<file path="config.mk">
export PLATFORM = ihp-sg13g2
export DESIGN_NAME = binary_game_core_flat
export DESIGN_NICKNAME = d
export VERILOG_FILES = /design/src/rtl/binary_game_if.sv /design/src/rtl/binary_game_core.sv /design/src/flat_wrapper.sv
export SDC_FILE = /design/constraint.sdc
export NUM_CORES = 1
export LEC_CHECK = 0
export ABC_CLOCK_PERIOD_IN_PS = 2300
export BUFFER_PORTS_ARGS = -buffer_cell sg13g2_buf_4
export CAP_MARGIN = 20
export CELL_PAD_IN_SITES_DETAIL_PLACEMENT = 1
export CELL_PAD_IN_SITES_GLOBAL_PLACEMENT = 1
export CORE_MARGIN = 24
export CORE_UTILIZATION = 47
export DETAILED_ROUTE_END_ITERATION = 6
export PLACE_DENSITY = 0.88
export SYNTH_ARGS = -nofsm -noshare
export SYNTH_HDL_FRONTEND = slang
export SYNTH_SLANG_ARGS = --single-unit
</file>
<file path="constraint.sdc">
create_clock -name clk -period 2.3 [get_ports clk]
set_clock_uncertainty 0.1 [all_clocks]
set_input_delay 0 -clock clk [delete_from_list [all_inputs] [get_ports clk]]
set_output_delay 0 -clock clk [all_outputs]
set_load 0.1 [all_outputs]
</file>
<file path="src/rtl/binary_game_if.sv">
// Player-side bundle for the binary guessing game core: switch/button inputs
// in, game status out toward the display driver.
interface binary_game_if #(
    parameter int WIDTH = 4
);
    logic             start;
    logic             guess;
    logic [WIDTH-1:0] switches;
    logic [WIDTH-1:0] target;
    logic [2:0]       state;
    logic [7:0]       level;
    logic [2:0]       lives;
    logic [4:0]       timeleft;
    logic             last_hit;

    modport master (
        output start, guess, switches,
        input  target, state, level, lives, timeleft, last_hit
    );

    modport slave (
        input  start, guess, switches,
        output target, state, level, lives, timeleft, last_hit
    );
endinterface

</file>
<file path="src/rtl/binary_game_core.sv">
// Binary guessing game controller: LFSR target generation, per-level countdown,
// guess evaluation, level progression and lives, all in one registered FSM.
//
// state  | meaning
// IDLE   | powered up, waiting for start
// ARM    | one cycle: load new target and round time
// PLAY   | countdown running, waiting for a guess
// RESULT | show outcome for HOLD_CYC cycles, then decide
// OVER   | out of lives, outputs frozen until start
// WIN    | matched at MAX_LEVEL, outputs frozen until start
module binary_game_core #(
    parameter int          WIDTH         = 4,
    parameter int          TICKS_PER_SEC = 50000000,
    parameter int          INIT_TIME     = 20,
    parameter int          TIME_STEP     = 2,
    parameter int          MIN_TIME      = 3,
    parameter int          LIVES         = 3,
    parameter int          MAX_LEVEL     = 10,
    parameter int          HOLD_CYC      = 100000000,
    parameter logic [15:0] SEED          = 16'hACE1
) (
    input  logic          clk,
    input  logic          rst_n,
    binary_game_if.slave  bus
);
    localparam logic [2:0] S_IDLE   = 3'd0;
    localparam logic [2:0] S_ARM    = 3'd1;
    localparam logic [2:0] S_PLAY   = 3'd2;
    localparam logic [2:0] S_RESULT = 3'd3;
    localparam logic [2:0] S_OVER   = 3'd4;
    localparam logic [2:0] S_WIN    = 3'd5;

    localparam int PW = (TICKS_PER_SEC > 1) ? $clog2(TICKS_PER_SEC) : 1;
    localparam int HW = (HOLD_CYC > 1) ? $clog2(HOLD_CYC) : 1;
    localparam logic [PW-1:0] PRE_LAST  = PW'(TICKS_PER_SEC - 1);
    localparam logic [HW-1:0] HOLD_LAST = HW'(HOLD_CYC - 1);
    localparam logic [2:0]    LIVES_INIT = 3'(LIVES);
    localparam logic [7:0]    LEVEL_MAX  = 8'(MAX_LEVEL);

    logic [15:0]      lfsr_q;
    logic [15:0]      lfsr_next;
    logic [2:0]       state_q;
    logic [7:0]       level_q;
    logic [2:0]       lives_q;
    logic [4:0]       timeleft_q;
    logic [WIDTH-1:0] target_q;
    logic             last_hit_q;
    logic [PW-1:0]    pre_q;
    logic [HW-1:0]    hold_q;

    logic [WIDTH-1:0] cand;
    logic [WIDTH-1:0] next_target;
    logic [2:0]       lives_dec;
    logic             pre_wrap;

    // Signed arithmetic so a large level never underflows below MIN_TIME.
    function automatic logic [4:0] round_time(input logic [7:0] lvl);
        int t;
        t = INIT_TIME - (int'(lvl) - 1) * TIME_STEP;
        if (t < MIN_TIME) t = MIN_TIME;
        return 5'(t);
    endfunction

    assign lfsr_next   = {1'b0, lfsr_q[15:1]} ^ (lfsr_q[0] ? 16'hB400 : 16'h0000);
    assign cand        = lfsr_q[WIDTH-1:0];
    assign next_target = (cand == target_q) ? (cand ^ WIDTH'(1)) : cand;
    assign lives_dec   = (lives_q == 3'd0) ? 3'd0 : lives_q - 3'd1;
    assign pre_wrap    = (pre_q == PRE_LAST);

    always_ff @(posedge clk or negedge rst_n) begin
        if (!rst_n) begin
            lfsr_q     <= SEED;
            state_q    <= S_IDLE;
            level_q    <= 8'd0;
            lives_q    <= 3'd0;
            timeleft_q <= 5'd0;
            target_q   <= '0;
            last_hit_q <= 1'b0;
            pre_q      <= '0;
            hold_q     <= '0;
        end else begin
            lfsr_q <= lfsr_next;
            case (state_q)
                S_IDLE, S_OVER, S_WIN: begin
                    if (bus.start) begin
                        level_q <= 8'd1;
                        lives_q <= LIVES_INIT;
                        state_q <= S_ARM;
                    end
                end
                S_ARM: begin
                    target_q   <= next_target;
                    timeleft_q <= round_time(level_q);
                    pre_q      <= '0;
                    state_q    <= S_PLAY;
                end
                S_PLAY: begin
                    // A guess on the expiry cycle wins; the tick is dropped.
                    if (bus.guess) begin
                        last_hit_q <= (bus.switches == target_q);
                        if (bus.switches != target_q) lives_q <= lives_dec;
                        hold_q  <= '0;
                        state_q <= S_RESULT;
                    end else if (pre_wrap) begin
                        pre_q <= '0;
                        if (timeleft_q <= 5'd1) begin
                            timeleft_q <= 5'd0;
                            last_hit_q <= 1'b0;
                            lives_q    <= lives_dec;
                            hold_q     <= '0;
                            state_q    <= S_RESULT;
                        end else begin
                            timeleft_q <= timeleft_q - 5'd1;
                        end
                    end else begin
                        pre_q <= pre_q + PW'(1);
                    end
                end
                S_RESULT: begin
                    if (hold_q == HOLD_LAST) begin
                        if (last_hit_q && level_q >= LEVEL_MAX) begin
                            state_q <= S_WIN;
                        end else if (last_hit_q) begin
                            level_q <= level_q + 8'd1;
                            state_q <= S_ARM;
                        end else if (lives_q == 3'd0) begin
                            state_q <= S_OVER;
                        end else begin
                            state_q <= S_ARM;
                        end
                    end else begin
                        hold_q <= hold_q + HW'(1);
                    end
                end
                default: state_q <= S_IDLE;
            endcase
        end
    end

    assign bus.target   = target_q;
    assign bus.state    = state_q;
    assign bus.level    = level_q;
    assign bus.lives    = lives_q;
    assign bus.timeleft = timeleft_q;
    assign bus.last_hit = last_hit_q;
endmodule

</file>
<file path="src/flat_wrapper.sv">
// flat-port wrapper written by rule: the top's interface ports become plain ports
module binary_game_core_flat 
#(
    parameter int          WIDTH         = 4,
    parameter int          TICKS_PER_SEC = 50000000,
    parameter int          INIT_TIME     = 20,
    parameter int          TIME_STEP     = 2,
    parameter int          MIN_TIME      = 3,
    parameter int          LIVES         = 3,
    parameter int          MAX_LEVEL     = 10,
    parameter int          HOLD_CYC      = 100000000,
    parameter logic [15:0] SEED          = 16'hACE1
)
  (clk, rst_n, bus_start, bus_guess, bus_switches, bus_target, bus_state, bus_level, bus_lives, bus_timeleft, bus_last_hit);
  binary_game_if #(.WIDTH(WIDTH)) bus_i ();
  input  logic clk;
  input  logic rst_n;
  input wire logic [$bits(bus_i.start)-1:0] bus_start;
  input wire logic [$bits(bus_i.guess)-1:0] bus_guess;
  input wire logic [$bits(bus_i.switches)-1:0] bus_switches;
  output wire logic [$bits(bus_i.target)-1:0] bus_target;
  output wire logic [$bits(bus_i.state)-1:0] bus_state;
  output wire logic [$bits(bus_i.level)-1:0] bus_level;
  output wire logic [$bits(bus_i.lives)-1:0] bus_lives;
  output wire logic [$bits(bus_i.timeleft)-1:0] bus_timeleft;
  output wire logic [$bits(bus_i.last_hit)-1:0] bus_last_hit;
  assign bus_i.start = bus_start;
  assign bus_i.guess = bus_guess;
  assign bus_i.switches = bus_switches;
  assign bus_target = bus_i.target;
  assign bus_state = bus_i.state;
  assign bus_level = bus_i.level;
  assign bus_lives = bus_i.lives;
  assign bus_timeleft = bus_i.timeleft;
  assign bus_last_hit = bus_i.last_hit;
  binary_game_core #(.WIDTH(WIDTH), .TICKS_PER_SEC(TICKS_PER_SEC), .INIT_TIME(INIT_TIME), .TIME_STEP(TIME_STEP), .MIN_TIME(MIN_TIME), .LIVES(LIVES), .MAX_LEVEL(MAX_LEVEL), .HOLD_CYC(HOLD_CYC), .SEED(SEED)) u_core (.clk(clk), .rst_n(rst_n), .bus(bus_i));
endmodule
</file>
### Word level (Yosys, flattened, before mapping)

Index checks and enable logic that the tools add are counted.

* output and inout port bits: 24
* input port bits: 8
* ROM bits: 0
* bits in latches: 0
* memories: 0
* word-level logic and storage cells: 97
* bits in registers: 93
* RAM bits: 0

* add/sub/neg operators: 7
* mux-type cells: 39
* multipliers: 0
* reductions and logical operators: 17
* shift operators: 0
* equality and inequality tests: 20
* bitwise operators: 2
* div/mod/pow operators: 0
* $lt $le $gt $ge: 3

Operator list (count)
* 27-bit two-way mux: 4
* 27-bit case mux with 2 select lines: 1
* 26-bit two-way mux: 2
* 26-bit case mux with 2 select lines: 1
* 3-bit two-way mux: 14
* 32-bit by 3-bit < comparator with 1-bit output, second input constant: 1
* 8-bit two-way mux: 4
* 27-bit by 1-bit adder with 27-bit output, second input constant: 1
* 27-bit equality test, second input constant: 1
* 26-bit by 1-bit adder with 26-bit output, second input constant: 1
* 26-bit equality test, second input constant: 1
* 5-bit two-way mux: 4
* 16-bit two-way mux: 1
* 8-bit case mux with 2 select lines: 1
* 15-bit by 16-bit XOR with 16-bit output: 1
* 3-bit case mux with 4 select lines: 1
* 2-bit nonzero test: 6
* 6-bit by 10-bit subtractor with 11-bit output, first input constant: 1
* 5-bit case mux with 2 select lines: 1
* 5-bit AND reduction: 2
* 3-bit by 2-bit inequality test with 1-bit output, second input constant: 3
* 8-bit by 1-bit subtractor with 9-bit output, second input constant: 1
* 8-bit by 1-bit adder with 8-bit output, second input constant: 1
* 4-bit equality test: 2
* other kinds (19): 32

### Logic depth before layout (Yosys ltp)

* depth in word-level cells: 6
* mapped depth: 9
* gate-level depth less buffers: 6

### Least setup slack after synthesis

No wires, ideal clock.

* path kind: flip-flop to flip-flop
* start point: reg u_core.state_q[1] (netlist: u_core.bus.state[1])
* end point: reg u_core.hold_q[16]
* arrival: 1590 ps
* clock period less this slack: 1809 ps
* cell stages (with the launch flop): 10
* data required time: 2082 ps
* setup slack: 491 ps
* buffers on the path: 3
* library setup time: 118 ps
* cells stage by stage: dfrbpq_1 > buf_2 > nand3b_1 > buf_2 > nor4_1 > and2_1 > buf_2 > and4_1 > xnor2_1 > nor2_1

* longest elaborated chain between the ends: 3
* elaborated cells on any way between the ends: 8
* those cells by class: eq/ne (5); mux (1); reduce/logical (2)

Ends and longest elaborated chain
* start: declaration: RTL line binary_game_core.sv:42 `logic [2:0] state_q;`
* start signal: assignment: RTL line binary_game_core.sv:73 `state_q <= S_IDLE;`
* start signal: assignment: RTL line binary_game_core.sv:88 `state_q <= S_ARM;`
* start signal: assignment: RTL line binary_game_core.sv:95 `state_q <= S_PLAY;`
* 3-bit by 2-bit equality test with 1-bit output: RTL line binary_game_core.sv:83 `case (state_q)`
* 3-bit by 2-bit inequality test with 1-bit output (no source line) (tied with other cells)
* 4-bit AND reduction (no source line)
* end signal: assignment: RTL line binary_game_core.sv:132 `hold_q <= hold_q + HW'(1);`
* end: declaration: RTL line binary_game_core.sv:49 `logic [HW-1:0] hold_q;`

Parallel ways exist; a longest one is shown, timed or not.
A chain may end at the register's enable or synchronous reset.

### Worst setup path in the final report

* start point: reg u_core.pre_q[0]
* end point: reg u_core.timeleft_q[2] (netlist: u_core.bus.timeleft[2])

* longest elaborated chain between the ends: 3

Ends and longest elaborated chain
* start: declaration: RTL line binary_game_core.sv:48 `logic [PW-1:0] pre_q;`
* start signal: assignment: RTL line binary_game_core.sv:116 `pre_q <= pre_q + PW'(1);`
* 26-bit equality test: RTL line binary_game_core.sv:68 `assign pre_wrap = (pre_q == PRE_LAST);`
* 2-bit by 1-bit inequality test with 1-bit output (no source line)
* 3-bit AND reduction (no source line)
* end signal: assignment: RTL line binary_game_core.sv:93 `timeleft_q <= round_time(level_q);`
* end signal: assignment: RTL line binary_game_core.sv:113 `timeleft_q <= timeleft_q - 5'd1;`
* end: declaration: RTL line binary_game_core.sv:45 `logic [4:0] timeleft_q;`

Every way passes these cells.

==> impl_metrics.ini <==
[clock_network]
cts-root-buf = buf_4
cts.sinks = 93
cts_tree = built
cts_resized = 0
htreeDepth = 4
postCtsHoldBufs = 5
cts_buffers = 17
clk_path_buf_depth = 2
path_clk_slew_ns = 0.04
clock_latency_ns = 0.33
post-cts-setup-buffer-count = 0

[synthesis]
ys_top_cells_by_count = 93 x dfrbpq_1, 63 x nor2_1, 46 x o21ai_1
synth_area_leaders = dfrbpq_1 53%, nor2_1 5.3%, o21ai_1 4.9%, xnor2_1 3.7%, xor2_1 3.6%
ys_warn_count = 1
yosys.cell_types.count = 30
synth-seq-cells = 93
ys_seq_area_share_pct = 53.2
yosysTopAreaCell = dfrbpq_1
synth_comb_area_leader = simple AND/OR/NAND/NOR gates
syn-cell-area_sq_um = 8560
synth.avg_cell_area_sq_um = 17.1
synth_simple_gate_area_share_pct = 25.0
synth_most_common_cell = dfrbpq_1
synthCells = 502
synth-xor-area-share_pct = 7.29
muxShareOfSynthArea_pct = 1.27
synth_nets = 510
yosysTopAreaCellShare_pct = 53.2
synth_compound_area_share_pct = 8.73
ys.flop_type = dfrbpq_1

[route]
first_iter_violations = 211
vias_per_cell = 6.70
vias = 3776
wl_mm = 16.2
drt.antenna.violating_nets = 0
first_pass_iters = 4
wl_per_cell_um = 28.7
drcViolationCount = 0

[floorplan]
core_area_sq_um = 17800
dieArea_sq_um = 33500
ios = 32
start_util_pct = 48.0
taps = 0
dieWidth_um = 183
num_rows = 35
dieHeight_um = 183

[setup_path]
cpMostUsedCell = o21ai_1
endpoint_kind = register
critPathTopFamily = simple AND/OR/NAND/NOR gates
arrival_ns = 2.06
start_kind = register
crit_chain = nand4_1 > or4_1 > nor4_2 > buf_1 > o21ai_1 > buf_1 > o21ai_1 > o21ai_1
critPathMaxFanout = 8
worstSetupPathType = register to register
cp_data_required_time_ns = 2.41
cp_slowest_cell = or4_1
worst-path-buf-inv = 2
critical_path.max_stage_delay_ns = 0.34

[global_routing]
grt_start_max_net_pins = 17
antenna_found_initial = 0
grtUsageTotal_pct = 6.79
grt_first_pass_wirelength_mm = 26.8
grt_overflow_total = 0
grt_pass1_vias = 4071

[finish]
seq_area_sq_um = 4560
syn2layout_area_growth_pct = 10.8
fill_cells = 1183
design_area_sq_um = 9490
drive_above_1_share_pct = 9.75
antenna_cells = 0
multi_input_area_sq_um = 3620
nets = 571

[sta]
fin_crit_ns = 1.95
finalHoldViolCount = 0
rsz0062_at_grt = false
holdWs_ns = 0.0869
tightestPinTransition_ns = 0.494
setup_tns_ns = 0
fin_crit_sh_pct = 85.0
max_freq_ghz = 0.512
maxSlewViolCount = 0
drv_fanout = 1
finalSetupViolCount = 0
slew_headroom_pct = 80.3

[power_and_ir_drop]
combPwrFrac_pct = 26.4
worst_ir_drop_vdd_mv = 3.53
leakagePower_nw = 514
powerDensity_nw_per_um2 = 535
clkPwrFrac_pct = 18.2
power_frac_seq_pct = 55.4
p_int_mw = 3.56
power.net_switching_mw = 1.52
netSwitchingFraction_pct = 29.9

[placement]
place_area_sq_um = 9000
io_buffers = 31
dpl.hpwl_mm = 12.2
routabilityCongestion = 0.460

[run]
maxCapViolations = 0

[outcome]
status = finished, violations left
violations = fanout limit

[worst_hold_path]
hold_class = input port to register
## area by class of cell
| type | instances | area share (%) |
|---|---|---|
| multi-input cells | 357 | 38.1 |
| clock buffers | 17 | 4.13 |
| flip-flops and latches | 93 | 48.0 |
| clock inverters | 3 | 0.172 |
| inverters | 26 | 1.49 |
| repair buffers | 68 | 8.07 |
## worst reg2reg max path: stages, from the launching register on
cell and delay (ns):
dfrbpq_1 0.23, nand4_1 0.25, or4_1 0.34, nor4_2 0.21, buf_1 0.20, o21ai_1 0.11, buf_1 0.18, o21ai_1 0.14
o21ai_1 0.07
## flip-flops by register name, indices dropped and copies added, names as in the netlist
name and count:
u_core.hold_q 27, u_core.bus.lives 3, u_core.lfsr_q 16, u_core.bus.last_hit 1, u_core.bus.state 3, u_core.bus.level 8
u_core.bus.target 4, u_core.pre_q 26, u_core.bus.timeleft 5
## power groups by stage
stage	clock, mW	sequential (mW)	combinational [mW]
floorplan	0	3.13	0.629
global placement	0	2.82	1.28
detailed placement	0	2.83	1.32
CTS	0.935	2.81	1.35
global route	1.00	2.85	1.44
finish	0.926	2.81	1.34
## stage by stage
step                      instances  power [mW]  util (%)  worst slack [ns]
after floorplan                 502        3.76         -             0.491
after global placement          539        4.09      50.4             0.509
after detailed placement        539        4.16      50.4             0.414
after CTS                       564        5.09      53.2             0.379
after global routing            564        5.29      53.2             0.211
final                           564        5.08      53.2             0.345
## layer usage
metal   track usage (%)  wire length (um)  vias up  share of wire (%)
Metal5                0                 0        -                  0
Metal4            0.228               440        0                2.7
Metal3             9.08              6050       68                 37
Metal2             19.1              9700     1787                 60
Metal1                -                 -     1921                  -
## path summary, 6_finish.rpt
| kind | startpoint | to | slack [ns] | depth (start not counted) |
|---|---|---|---|---|
| hold reg to reg | u_core.lfsr_q[7]$_DFF_PN1_ | u_core.lfsr_q[6]$_DFF_PN1_ | 0.09 | 0 |
| hold / removal | bus_switches[1] | u_core.bus.lives[2]$_DFFE_PN0P_ | 0.09 | 6 |
| max in group asynchronous | rst_n | u_core.pre_q[14]$_DFFE_PN0P_ | 1.24 | 5 |
| min in group asynchronous | rst_n | u_core.bus.level[2]$_DFFE_PN0P_ | 0.15 | 2 |
| setup / recovery | u_core.pre_q[0]$_DFFE_PN0P_ | u_core.bus.timeleft[2]$_DFFE_PN0P_ | 0.35 | 8 |
| setup reg to reg | u_core.pre_q[0]$_DFFE_PN0P_ | u_core.bus.timeleft[2]$_DFFE_PN0P_ | 0.35 | 8 |
## cells in the final DEF (no fill, tap or decap), types with 17 or more instances in the layout
cell type and count:
nor3_1 17, o21ai_1 46, nor2_1 63, nand3_1 27
xnor2_1 22, inv_1 29, buf_4 32, nand2_1 33
dfrbpq_1 93, buf_1 31, xor2_1 21
## kinds of logic after synthesis
kind of cell,count (synthesis)
xor+xnor,43
buf+inv,52
compound gates,77
simple gates,231
mux,6
flops,93
Power figures use the tool's default switching activity.
